**src/rtl/mips_ctrl_pkg.sv**
```systemverilog
`default_nettype none
// ============================================================================
// Module      : mips_ctrl_pkg
// Description : Shared encodings for the multicycle MIPS main control FSM and
//               the downstream ALU control decoder: state codes, opcodes,
//               ALUOp values, datapath mux selects and the control word.
//               Optional feature macro: MC_ADDI_EN (ADDI instruction support).
// Revision    : 1.0 - initial release
// ============================================================================
package mips_ctrl_pkg;

    // Controller states; codes 13..15 are unused and recover to FETCH.
    typedef enum logic [3:0] {
        S_IDLE      = 4'd0,
        S_FETCH     = 4'd1,
        S_DECODE    = 4'd2,
        S_MEM_ADDR  = 4'd3,
        S_MEM_READ  = 4'd4,
        S_MEM_WB    = 4'd5,
        S_MEM_WRITE = 4'd6,
        S_R_EXEC    = 4'd7,
        S_R_WB      = 4'd8,
        S_BRANCH    = 4'd9,
        S_JUMP      = 4'd10,
        S_ADDI_EXEC = 4'd11,
        S_ADDI_WB   = 4'd12
    } state_t;

    // Opcode field (IR[31:26]) values recognised by the controller
    localparam logic [5:0] c_OP_RTYPE = 6'b000000;
    localparam logic [5:0] c_OP_LW    = 6'b100011;
    localparam logic [5:0] c_OP_SW    = 6'b101011;
    localparam logic [5:0] c_OP_BEQ   = 6'b000100;
    localparam logic [5:0] c_OP_BNE   = 6'b000101;
    localparam logic [5:0] c_OP_J     = 6'b000010;
    localparam logic [5:0] c_OP_ADDI  = 6'b001000;

    // ALUOp encodings understood by the ALU control decoder
    localparam logic [1:0] c_ALUOP_ADD   = 2'b00;
    localparam logic [1:0] c_ALUOP_SUB   = 2'b01;
    localparam logic [1:0] c_ALUOP_FUNCT = 2'b10;

    // ALU B operand select
    localparam logic [1:0] c_SRCB_BREG    = 2'b00;
    localparam logic [1:0] c_SRCB_FOUR    = 2'b01;
    localparam logic [1:0] c_SRCB_IMM     = 2'b10;
    localparam logic [1:0] c_SRCB_IMM_SH2 = 2'b11;

    // PC source select
    localparam logic [1:0] c_PCSRC_ALU    = 2'b00;
    localparam logic [1:0] c_PCSRC_ALUOUT = 2'b01;
    localparam logic [1:0] c_PCSRC_JUMP   = 2'b10;

    // Moore control word produced purely from the current state
    typedef struct packed {
        logic [1:0] alu_op;
        logic       pc_write;
        logic       pc_write_cond;
        logic       iord;
        logic       mem_read;
        logic       mem_write;
        logic       ir_write;
        logic       mem_to_reg;
        logic       reg_dst;
        logic       reg_write;
        logic       alu_src_a;
        logic [1:0] alu_src_b;
        logic [1:0] pc_source;
    } ctrl_word_t;

    // True for every opcode the controller can execute in this build
    function automatic logic is_legal_opcode(input logic [5:0] op);
        logic legal;
        legal = (op == c_OP_RTYPE) || (op == c_OP_LW)  || (op == c_OP_SW) ||
                (op == c_OP_BEQ)   || (op == c_OP_BNE) || (op == c_OP_J);
`ifdef MC_ADDI_EN
        legal = legal || (op == c_OP_ADDI);
`endif
        return legal;
    endfunction

endpackage
`default_nettype wire

```
**src/rtl/mc_ctrl_outdec.sv**
```systemverilog
`default_nettype none
// ============================================================================
// Module      : mc_ctrl_outdec
// Description : Pure combinational state -> control word decoder for the
//               multicycle MIPS main controller. FETCH raises ir_write and
//               pc_write unconditionally; the top gates them with mem_ready.
//               Optional feature macro: MC_ADDI_EN (ADDI states decoded).
// Revision    : 1.0 - initial release
// ============================================================================
module mc_ctrl_outdec
    import mips_ctrl_pkg::*;
(
    input  state_t     i_state,
    output ctrl_word_t o_cw
);

    // Decode each state into its datapath control word; unused states stay 0
    always_comb begin
        o_cw = '0;
        case (i_state)
            S_FETCH: begin
                o_cw.mem_read  = 1'b1;
                o_cw.iord      = 1'b0;
                o_cw.alu_src_a = 1'b0;
                o_cw.alu_src_b = c_SRCB_FOUR;
                o_cw.alu_op    = c_ALUOP_ADD;
                o_cw.pc_source = c_PCSRC_ALU;
                o_cw.ir_write  = 1'b1;
                o_cw.pc_write  = 1'b1;
            end
            S_DECODE: begin
                // Speculatively form the branch target into ALUOut
                o_cw.alu_src_a = 1'b0;
                o_cw.alu_src_b = c_SRCB_IMM_SH2;
                o_cw.alu_op    = c_ALUOP_ADD;
            end
            S_MEM_ADDR: begin
                o_cw.alu_src_a = 1'b1;
                o_cw.alu_src_b = c_SRCB_IMM;
                o_cw.alu_op    = c_ALUOP_ADD;
            end
            S_MEM_READ: begin
                o_cw.mem_read = 1'b1;
                o_cw.iord     = 1'b1;
            end
            S_MEM_WB: begin
                o_cw.reg_write  = 1'b1;
                o_cw.mem_to_reg = 1'b1;
                o_cw.reg_dst    = 1'b0;
            end
            S_MEM_WRITE: begin
                o_cw.mem_write = 1'b1;
                o_cw.iord      = 1'b1;
            end
            S_R_EXEC: begin
                o_cw.alu_src_a = 1'b1;
                o_cw.alu_src_b = c_SRCB_BREG;
                o_cw.alu_op    = c_ALUOP_FUNCT;
            end
            S_R_WB: begin
                o_cw.reg_write  = 1'b1;
                o_cw.reg_dst    = 1'b1;
                o_cw.mem_to_reg = 1'b0;
            end
            S_BRANCH: begin
                o_cw.alu_src_a     = 1'b1;
                o_cw.alu_src_b     = c_SRCB_BREG;
                o_cw.alu_op        = c_ALUOP_SUB;
                o_cw.pc_write_cond = 1'b1;
                o_cw.pc_source     = c_PCSRC_ALUOUT;
            end
            S_JUMP: begin
                o_cw.pc_write  = 1'b1;
                o_cw.pc_source = c_PCSRC_JUMP;
            end
`ifdef MC_ADDI_EN
            S_ADDI_EXEC: begin
                o_cw.alu_src_a = 1'b1;
                o_cw.alu_src_b = c_SRCB_IMM;
                o_cw.alu_op    = c_ALUOP_ADD;
            end
            S_ADDI_WB: begin
                o_cw.reg_write  = 1'b1;
                o_cw.reg_dst    = 1'b0;
                o_cw.mem_to_reg = 1'b0;
            end
`endif
            default: o_cw = '0;
        endcase
    end

endmodule
`default_nettype wire

```
**src/rtl/mc_main_control.sv**
```systemverilog
`default_nettype none
// ============================================================================
// Module      : mc_main_control
// Description : Multicycle MIPS main control FSM. Sequences fetch, decode,
//               execute, memory and writeback, drives ALUOp and all datapath
//               enables, and handshakes with the unified memory via mem_ready.
//               Optional feature macro: MC_ADDI_EN (ADDI instruction support;
//               when undefined opcode 001000 is reported as illegal).
// Revision    : 1.0 - initial release
// ============================================================================
module mc_main_control
    import mips_ctrl_pkg::*;
#(
    parameter int STATE_W = 4,
    parameter int OPC_W   = 6
) (
    input  logic               clk,
    input  logic               rst_n,
    input  logic [OPC_W-1:0]   opcode,
    input  logic               mem_ready,
    output logic [1:0]         alu_op,
    output logic               pc_write,
    output logic               pc_write_cond,
    output logic               branch_ne,
    output logic               iord,
    output logic               mem_read,
    output logic               mem_write,
    output logic               ir_write,
    output logic               mem_to_reg,
    output logic               reg_dst,
    output logic               reg_write,
    output logic               alu_src_a,
    output logic [1:0]         alu_src_b,
    output logic [1:0]         pc_source,
    output logic               illegal_op,
    output logic [STATE_W-1:0] dbg_state
);

    state_t     r_state;
    state_t     w_next;
    ctrl_word_t w_cw;
    logic [5:0] w_op;
    logic       w_fetch_gate;

    assign w_op = 6'(opcode);

    // State register; reset returns to IDLE at once so no write can follow
    always_ff @(posedge clk or negedge rst_n) begin
        if (!rst_n) begin
            r_state <= S_IDLE;
        end else begin
            r_state <= w_next;
        end
    end

    // Next-state sequencing; memory states wait on mem_ready, others advance
    always_comb begin
        w_next = S_FETCH;
        case (r_state)
            S_IDLE:      w_next = S_FETCH;
            S_FETCH:     w_next = mem_ready ? S_DECODE : S_FETCH;
            S_DECODE: begin
                case (w_op)
                    c_OP_RTYPE:         w_next = S_R_EXEC;
                    c_OP_LW, c_OP_SW:   w_next = S_MEM_ADDR;
                    c_OP_BEQ, c_OP_BNE: w_next = S_BRANCH;
                    c_OP_J:             w_next = S_JUMP;
`ifdef MC_ADDI_EN
                    c_OP_ADDI:          w_next = S_ADDI_EXEC;
`endif
                    default:            w_next = S_FETCH;
                endcase
            end
            S_MEM_ADDR:  w_next = (w_op == c_OP_LW) ? S_MEM_READ : S_MEM_WRITE;
            S_MEM_READ:  w_next = mem_ready ? S_MEM_WB : S_MEM_READ;
            S_MEM_WB:    w_next = S_FETCH;
            S_MEM_WRITE: w_next = mem_ready ? S_FETCH : S_MEM_WRITE;
            S_R_EXEC:    w_next = S_R_WB;
            S_R_WB:      w_next = S_FETCH;
            S_BRANCH:    w_next = S_FETCH;
            S_JUMP:      w_next = S_FETCH;
`ifdef MC_ADDI_EN
            S_ADDI_EXEC: w_next = S_ADDI_WB;
            S_ADDI_WB:   w_next = S_FETCH;
`endif
            default:     w_next = S_FETCH;
        endcase
    end

    mc_ctrl_outdec u_outdec (
        .i_state (r_state),
        .o_cw    (w_cw)
    );

    // In FETCH the IR and PC only load on the cycle memory delivers the word
    assign w_fetch_gate = (r_state != S_FETCH) || mem_ready;

    assign alu_op        = w_cw.alu_op;
    assign pc_write      = w_cw.pc_write & w_fetch_gate;
    assign pc_write_cond = w_cw.pc_write_cond;
    assign branch_ne     = (r_state == S_BRANCH) && w_op[0];
    assign iord          = w_cw.iord;
    assign mem_read      = w_cw.mem_read;
    assign mem_write     = w_cw.mem_write;
    assign ir_write      = w_cw.ir_write & w_fetch_gate;
    assign mem_to_reg    = w_cw.mem_to_reg;
    assign reg_dst       = w_cw.reg_dst;
    assign reg_write     = w_cw.reg_write;
    assign alu_src_a     = w_cw.alu_src_a;
    assign alu_src_b     = w_cw.alu_src_b;
    assign pc_source     = w_cw.pc_source;
    assign illegal_op    = (r_state == S_DECODE) && !is_legal_opcode(w_op);
    assign dbg_state     = STATE_W'(r_state);

endmodule
`default_nettype wire

```
**config.mk**
```make
export PLATFORM = ihp-sg13g2
export DESIGN_NAME = mc_main_control
export DESIGN_NICKNAME = d
export VERILOG_FILES = /design/src/rtl/mips_ctrl_pkg.sv /design/src/rtl/mc_ctrl_outdec.sv /design/src/rtl/mc_main_control.sv
export SDC_FILE = /design/constraint.sdc
export NUM_CORES = 1
export LEC_CHECK = 0
export BUFFER_PORTS_ARGS = -buffer_cell sg13g2_buf_1
export CORE_AREA = 22 22 85 88
export DETAILED_ROUTE_END_ITERATION = 8
export DIE_AREA = 0 0 107 110
export GPL_ROUTABILITY_DRIVEN = 0
export PLACE_DENSITY = 0.42
export SYNTH_ARGS = -nofsm -noshare
export SYNTH_HDL_FRONTEND = slang
export SYNTH_SLANG_ARGS = --single-unit
```
**constraint.sdc**
```tcl
create_clock -name clk -period 1.2 [get_ports clk]
set_input_delay 0.06 -clock clk [delete_from_list [all_inputs] [get_ports clk]]
set_output_delay 0.06 -clock clk [all_outputs]
set_load 0.05 [all_outputs]
```
==> qor.csv, run 1 <==
stage;metric;value;unit
drt;avgRoutedWirePerCell;24.75;um
floorplanning;die_y;110;um
setup_path;required;1.14;ns
clock_network;htreeDepth;1;
logic_synthesis;synth_top_area_share;22.83;%
floorplanning;rows;17;
pwr;power.leakage;181.3;nW
placed_design;dp_hpwl;2.370;mm
drt;dr_total_vias;625;
logic_synthesis;synthFlopType;dfrbpq_1;
logic_synthesis;ys_seq_area_share;22.83;%
logic_synthesis;synth.net_count;84;
global_route;grt_use_total;3.397;%
placed_design;dpl.cell_count;107;
hold_path;hold_class;input pin to async pin;
pwr;vdd_ir_drop_max;4.782;mV
logic_synthesis;syn-cell-area;858.2;um2
setup_path;cp-start-kind;flip-flop;
flow_run;cap_violations;0;
drt;first_iter_violations;77;
timing;tightest_slew;0.2277;ns
global_route;gr-usage-metal3;6.242;%
floorplanning;dieWidth;107;um
final_layout;area_growth;32.98;%
global_route;grt_pass1_vias;678;
logic_synthesis;synthTopCellsByArea;dfrbpq_1 (23%), nor2_1 (13%), a21oi_1 (6.3%), nand2b_1 (5.3%), and2_1 (4.2%);
final_layout;drive_gt1_share;14.55;%
pwr;power_density;1072;nW/um2
floorplanning;coreArea;4041;um2
logic_synthesis;syn_avg_cell_area;11.44;um2
timing;finalSetupViolCount;0;
logic_synthesis;synth_warnings;1;
logic_synthesis;synth_cell_type_count;25;
drt;dr_wl_metal4;7;um
global_route;top_usage_layer;Metal2;
setup_path;worst-path-max-fanout;8;
logic_synthesis;yosys.area.top_type;dfrbpq_1;
drt;detail-route-antenna-nets;0;
timing;skew;0.001004;ns
drt;drt-pass1-iter-count;4;
drt;drt_wl_total;2.723;mm
logic_synthesis;synth.most_common_cell;nor2_1;
clock_network;clock_latency;0.14;ns
pwr;p_total;0.001223;W
setup_path;rr_worst_depth;5;
global_route;grt_max_degree;9;
run_status;status;finished clean;
final_layout;fin_util;28.24;%
global_route;grt_pass1_wl;4.233;mm
floorplanning;taps;0;
timing;fin_crit;1.081;ns
clock_network;root_buffer;buf_2;
drt;metal2_length;1.361;mm
timing;final_max_slew_viol_count;0;
timing;maxSlewHeadroom;90.92;%
drt;metal3_length;1.344;mm
setup_path;setup.worst_path.end_class;output port;
timing;period_share;90.11;%
floorplanning;ios;31;
timing;max_freq;924.8;MHz
clock_network;cts_tree;built;
logic_synthesis;postSynthCellCount;75;
final_layout;diodes;0;
setup_path;crit_type;flip-flop to output port;
timing;rsz0062_at_grt;false;
clock_network;numCtsBuffers;3;
global_route;grt_overflow;0;
final_layout;largest_register_ffs;4;
global_route;grt_util_metal2;7.435;%
drt;avgViaCountPerCell;5.682;
setup_path;cp.arrival;1.02;ns
timing;tns;0;ns
clock_network;cts.path.max_buffers;2;
global_route;use_metal4;0;%
floorplanning;die-area;11770;um2
logic_synthesis;synth-seq-cells;4;
placed_design;io_buffer_count;30;
logic_synthesis;synth_common_cells;nor2_1 (15), a21oi_1 (6), nand2_1 (5), nand2b_1 (5);
clock_network;cts-hold-fix-buffers;0;
clock_network;clk_pin_slew;0.03;ns
drt;drcViolationCount;0;
floorplanning;start_util;21.24;%
timing;hold_violations;0;
final_layout;final_nets;121;
clock_network;cts.sinks;4;
final_layout;stdcell_count;110;
timing;fanout_violations;0;
global_route;grt_antenna_before_repair;0;
==> final timing paths <==
check | start | to | slack, ns
setup / recovery | dbg_state[1] | pc_write | 0.12
hold / removal | rst_n | dbg_state[3] | 0.19
setup reg to reg | dbg_state[0] | dbg_state[1] | 0.23
hold reg to reg | dbg_state[3] | dbg_state[2] | 0.32
max in group asynchronous | rst_n | dbg_state[1] | 0.99
min in group clk | opcode[1] | dbg_state[2] | 0.20
==> per-layer routing <==
metal,share of wire (%),vias to the layer above
Metal5,0.37,-
Metal4,0.26,2
Metal3,49,7
Metal2,50,288
Metal1,-,328
==> repair_timing <==
action | 4_1_cts | 5_1_grt
resized for setup | 0 | 1
endpoints found under the setup margin | 0 | 1
setup buffers | 0 | 0
endpoints found under the hold margin | 0 | 0
==> final cells by class <==
class,instances,area [um2]
Fill cell,302,2899
Multi-Input combinational cell,63,611.5
Clock buffer,3,27.22
Sequential cell,4,199.6
Timing Repair Buffer,37,286.7
Inverter,3,16.33
==> metrics by stage <==
step | setup WS, ns | hold WS [ns] | instance area, um2
floorplan | 0.02502 | 0.1570 | 889.1
global placement | 0.2627 | 0.3113 | 1112
detailed placement | 0.2139 | 0.3081 | 1112
CTS | 0.08401 | 0.1878 | 1139
global route | 0.006558 | 0.1837 | 1141
finish | 0.1187 | 0.1905 | 1141
==> logic make-up (layout without fill, tap and decap cells) <==
family                    count (synthesis)  after routing  synth area share (%)
DFF                                       4              4                 22.83
and+or+nand+nor                          52             52                 55.81
AOI/OAI and AO/OA                        10             10                 10.57
buffers and inverters                     8             43                 9.091
xor gates and xnor gates                  1              1                 1.691
==> power breakdown <==
group / internal [W] / switching [W]
registers: 0.000247 / 0.0000475
clock network: 0.0000488 / 0.0000374
logic: 0.000249 / 0.000592
total: 0.000546 / 0.000677
==> layout by cell type, fill, tap and decap left out, types with 3 or more instances in the layout <==
cell type / netlist / layout
inv_1: 3 / 3
nor2b_1: 4 / 4
nand4_1: 3 / 3
nand2b_1: 5 / 5
buf_1: 2 / 35
o21ai_1: 4 / 4
a21oi_1: 6 / 6
buf_2: 1 / 4
nand2_1: 5 / 5
and2_1: 4 / 4
nor2_2: 0 / 4
nor2_1: 15 / 11
==> worst max-delay path: stages, from the launching register on <==
cell and delay [ns]:
dfrbpq_1 0.23, buf_1 0.15, nand3b_1 0.17, nor2_1 0.08, a21oi_1 0.04, nor2_1 0.09
buf_8 0.11
No activity file was read; power rests on OpenSTA's default activity.
==> inputs of run 2 (changes only) <==
Settings changed: CTS_CLUSTER_SIZE from default to 4, SETUP_SLACK_MARGIN from default to 0.3.
==> run 2 against run 1 <==
  * Via count grew 2.9%
  * Maximum frequency rose by 17%
  * Combinational power rose by 48%
  * Clock skew rose by 0.0025 ns
  * Sequential share of layout area down 4.2 points
==> qor.csv, run 2 (same netlist as run 1, synthesis figures left out) <==
stage;metric;value;unit
run_status;status;finished clean;
placed_design;io_buffer_count;30;
setup_path;cp.arrival;0.86;ns
setup_path;crit_type;flip-flop to output port;
setup_path;worstPathCellList;nand2b_1 -> buf_4 -> nor3_2 -> or2_2 -> buf_8;
drt;dr_total_vias;643;
floorplanning;taps;0;
placed_design;dp_hpwl;2.345;mm
floorplanning;coreArea;4041;um2
global_route;grt_use_total;3.540;%
timing;fanout_violations;0;
drt;dr_wl_metal4;15;um
floorplanning;die-area;11770;um2
final_layout;layout_common_cells;buf_1 (25), buf_2 (15), buf_8 (11), nor2_2 (9), nor2_1 (6);
timing;skew;0.003488;ns
timing;tightest_slew;0.2570;ns
drt;avgRoutedWirePerCell;23.75;um
timing;hold_violations;0;
final_layout;final_nets;136;
drt;first_iter_violations;50;
global_route;grt_overflow;0;
setup_path;cp_slowest_cell;dfrbpq_2;
clock_network;clock_latency;0.14;ns
drt;drt-pass1-iter-count;4;
timing;maxSlewHeadroom;89.75;%
timing;final_max_slew_viol_count;0;
floorplanning;start_util;21.24;%
pwr;power_density;1061;nW/um2
final_layout;drive_gt1_share;47.20;%
setup_path;crit_buf_inv;2;
clock_network;clk_pin_slew;0.03;ns
placed_design;preCtsSetupSlack;0.2779;ns
clock_network;root_buffer;buf_2;
drt;metal2_length;1.872;mm
clock_network;htreeDepth;1;
final_layout;diodes;0;
final_layout;largest_register_ffs;4;
drt;dr.max_layer_used;Metal4;
pwr;vdd_ir_drop_max;7.271;mV
timing;period_share;76.71;%
timing;fin_ws;0.2795;ns
global_route;grt_pass1_vias;662;
setup_path;setup.worst_path.end_class;output port;
final_layout;area_growth;78.22;%
drt;detail-route-antenna-nets;0;
drt;metal3_length;1.081;mm
floorplanning;rows;17;
timing;finalSetupViolCount;0;
flow_run;cap_violations;0;
clock_network;cts.path.max_buffers;2;
floorplanning;ios;31;
setup_path;crit_family;simple AND/OR/NAND/NOR gates;
drt;drcViolationCount;0;
timing;fin_crit;0.9205;ns
timing;max_freq;1086;MHz
timing;tns;0;ns
global_route;grt_max_degree;9;
drt;drt_wl_total;2.969;mm
setup_path;required;1.14;ns
final_layout;final_common_cell;buf_1;
drt;avgViaCountPerCell;5.144;
setup_path;cp-start-kind;flip-flop;
pwr;power.leakage;167.4;nW
setup_path;worst-path-max-fanout;6;
clock_network;numCtsBuffers;3;
timing;rsz0062_at_grt;true;
floorplanning;dieWidth;107;um
clock_network;cts_tree;built;
floorplanning;die_y;110;um
clock_network;cts.sinks;4;
global_route;grt_antenna_before_repair;0;
global_route;grt_pass1_wl;4.370;mm
hold_path;hold_class;input pin to async pin;
setup_path;cpPeakStageDelay;0.22;ns
## run 2: per-stage QoR
stage | power (W) | utilization, % | cell area, um2 | hold WS (ns) | cells
floorplan | 0.001004 | - | 958.0 | 0.1571 | 75
global placement | 0.001179 | 27.93 | 1129 | 0.3080 | 106
detailed placement | 0.001177 | 27.93 | 1129 | 0.3078 | 106
CTS | 0.001465 | 33.68 | 1361 | 0.1646 | 119
global route | 0.001711 | 37.85 | 1530 | 0.1636 | 125
finish | 0.001623 | 37.85 | 1530 | 0.1630 | 125
## run 2: repair_timing
action,4_1_cts,5_1_grt
hold buffers,0,0
endpoints found under the setup margin,18,21
resized for setup,32,25
pin swaps,3,11
setup buffers,10,6
## run 2: area by class of cell
type / count / area, um2
Fill cell: 278 / 2511
Multi-Input combinational cell: 63 / 673.1
Timing Repair Buffer: 52 / 607.8
Sequential cell: 4 / 203.2
Clock buffer: 3 / 27.22
Inverter: 3 / 18.14
## run 2: power breakdown
part | switching [W] | internal (W)
sequential | 0.0000390 | 0.000253
combinational | 0.000695 | 0.000554
clock | 0.0000321 | 0.0000487
## run 2: layer usage
metal / vias to the layer above / track usage (%)
Metal5: - / 0
Metal4: 0 / 0
Metal2: 281 / 10.25
Metal1: 358 / -
Metal3: 4 / 4.554
## run 2: worst paths after layout
path,slack [ns],from,to,cells past startpoint
max,0.28,dbg_state[3],reg_write,5
min,0.16,rst_n,dbg_state[1],1
max reg2reg,0.30,dbg_state[0],dbg_state[2],5
min reg2reg,0.39,dbg_state[3],dbg_state[1],2
max in group asynchronous,1.01,rst_n,dbg_state[2],1
min in group clk,0.21,opcode[1],dbg_state[2],3
==> inputs of run 3 (changes only) <==
Settings changed: PLACE_DENSITY 0.42 to 0.43.
Clock period 1.2 ns to 0.8 ns, I/O delays scaled along.
==> run 3 against run 2 <==
  * The flow now finishes with violations (setup timing)
  * Critical path depth unchanged
  * Critical endpoint unchanged
  * Hold slack worse by 0.018 ns
  * Total power up 90%
==> qor.csv, run 3 (same netlist as run 1, synthesis figures left out) <==
stage;metric;value;unit
clock_network;clk_pin_slew;0.03;ns
clock_network;cts.path.max_buffers;2;
final_layout;fill_cells;230;
timing;period_share;114.4;%
drt;drcViolationCount;0;
timing;rsz0062_at_grt;true;
drt;detail-route-antenna-nets;0;
pwr;power_density;1497;nW/um2
global_route;grt_pass1_wl;4.694;mm
final_layout;final_common_cell;buf_1;
global_route;grt_pass1_vias;733;
clock_network;cts.sinks;4;
pwr;pwr-share-clk;4.1;%
hold_path;hold_class;input pin to async pin;
drt;drt_wl_total;3.190;mm
setup_path;cp.arrival;0.88;ns
run_status;status;complete, but fails checks;
pwr;p_sw;0.001269;W
global_route;grt_overflow;0;
floorplanning;die-area;11770;um2
setup_path;worst-path-max-fanout;5;
timing;tns;-1.296;ns
floorplanning;rows;17;
placed_design;dp_hpwl;2.338;mm
global_route;grt_use_total;3.729;%
timing;fin_ws;-0.1155;ns
setup_path;regToRegStartpoint;dbg_state[1];
setup_path;rr_worst_depth;7;
timing;maxSlewHeadroom;91.57;%
timing;tightest_slew;0.2114;ns
setup_path;cp-start-kind;flip-flop;
clock_network;numCtsBuffers;3;
run_status;violations;setup timing;
floorplanning;ios;31;
setup_path;required;0.76;ns
floorplanning;die_y;110;um
clock_network;clock_latency;0.14;ns
drt;drt-pass1-iter-count;4;
drt;avgRoutedWirePerCell;22.46;um
final_layout;regArea;203.2;um2
clock_network;htreeDepth;1;
timing;finalSetupViolCount;18;
setup_path;crit_type;flip-flop to output port;
setup_path;setup.worst_path.end_class;output port;
setup_path;r2r_slack;-0.10;ns
final_layout;fin_util;50.92;%
drt;dr_total_vias;727;
global_route;grt_max_degree;9;
pwr;p_total;0.003080;W
timing;hold_violations;0;
pwr;swShare;41.18;%
floorplanning;start_util;21.24;%
final_layout;area_growth;139.7;%
clock_network;cts_tree;built;
final_layout;layout_common_cells;buf_1 (28), buf_8 (23), buf_2 (15), nor2_2 (9);
timing;max_freq;1092;MHz
setup_path;r2r_end;dbg_state[1];
placed_design;io_buffer_count;30;
final_layout;multiInputGateArea;682.2;um2
final_layout;diodes;0;
clock_network;root_buffer;buf_2;
pwr;pwr-share-comb;81.4;%
floorplanning;dieWidth;107;um
floorplanning;taps;0;
pwr;vdd_ir_drop_max;10.86;mV
global_route;grt_antenna_before_repair;0;
final_layout;largest_register_ffs;4;
timing;fanout_violations;0;
final_layout;stdcell_count;142;
pwr;p_int;0.001812;W
timing;fin_crit;0.9155;ns
pwr;power.leakage;152.8;nW
flow_run;cap_violations;0;
drt;first_iter_violations;53;
drt;avgViaCountPerCell;5.120;
final_layout;final_nets;153;
placed_design;dpl.cell_count;119;
timing;final_max_slew_viol_count;0;
final_layout;drive_gt1_share;53.52;%
pwr;p_seq_share;14.5;%
timing;skew;0.004780;ns
floorplanning;coreArea;4041;um2
run 3: worst max-delay path: stages, from the launching register on:
cell and delay (ns):
dfrbpq_2 0.21, nand2b_2 0.13, buf_2 0.09, nor3_2 0.10, or2_2 0.11, buf_8 0.08
run 3: worst max-delay path by stage:
stage                 startpoint      endpoint  slack [ns]  cells past startpoint
floorplan           dbg_state[2]     reg_write       -0.32                      4
global placement    dbg_state[0]  dbg_state[1]      -0.006                      4
detailed placement  dbg_state[1]      pc_write      -0.008                      6
CTS                 dbg_state[1]      pc_write       -0.09                      6
global route        dbg_state[1]  dbg_state[1]       -0.17                      7
finish              dbg_state[2]     reg_write       -0.12                      5
run 3: repair_timing:
| item | 4_1_cts | 5_1_grt |
|---|---|---|
| gates cloned | 0 | 0 |
| setup endpoints to repair | 26 | 26 |
| gates resized for setup | 41 | 14 |
| setup buffers | 16 | 4 |
| pin swaps | 12 | 8 |
| hold buffers | 0 | 0 |
run 3: layout make-up:
class / count / area share [%]
repair buffers: 69 / 54.76
inverters: 3 / 0.8818
clock buffers: 3 / 1.323
flip-flops and latches: 4 / 9.877
multi-input cells: 63 / 33.16
run 3: through the flow:
step	cell area (um2)	hold WS (ns)	setup WS, ns
3_3_place_gp	1508	0.2911	-0.006089
5_1_grt	2058	0.1554	-0.1732
4_1_cts	1891	0.1544	-0.09233
3_5_place_dp	1508	0.3004	-0.008023
2_1_floorplan	972.5	0.1371	-0.3157
6_report	2058	0.1453	-0.1155
run 3: per-layer routing:
| metal | part of all wire, % | vias up | track usage [%] | wire length, um |
|---|---|---|---|---|
| Metal5 | 0 | - | 0 | 0 |
| Metal4 | 0.88 | 0 | 0 | 28 |
| Metal3 | 37 | 9 | 4.682 | 1192 |
| Metal2 | 62 | 330 | 10.95 | 1969 |
| Metal1 | - | 388 | - | - |
run 3: power by group through the flow:
stage	Combinational, W	Sequential, W	Clock (W)
2_1_floorplan	0.000993	0.000550	0
3_3_place_gp	0.00180	0.000439	0
3_5_place_dp	0.00179	0.000443	0
4_1_cts	0.00223	0.000444	0.000126
5_1_grt	0.00264	0.000454	0.000139
6_report	0.00251	0.000447	0.000127
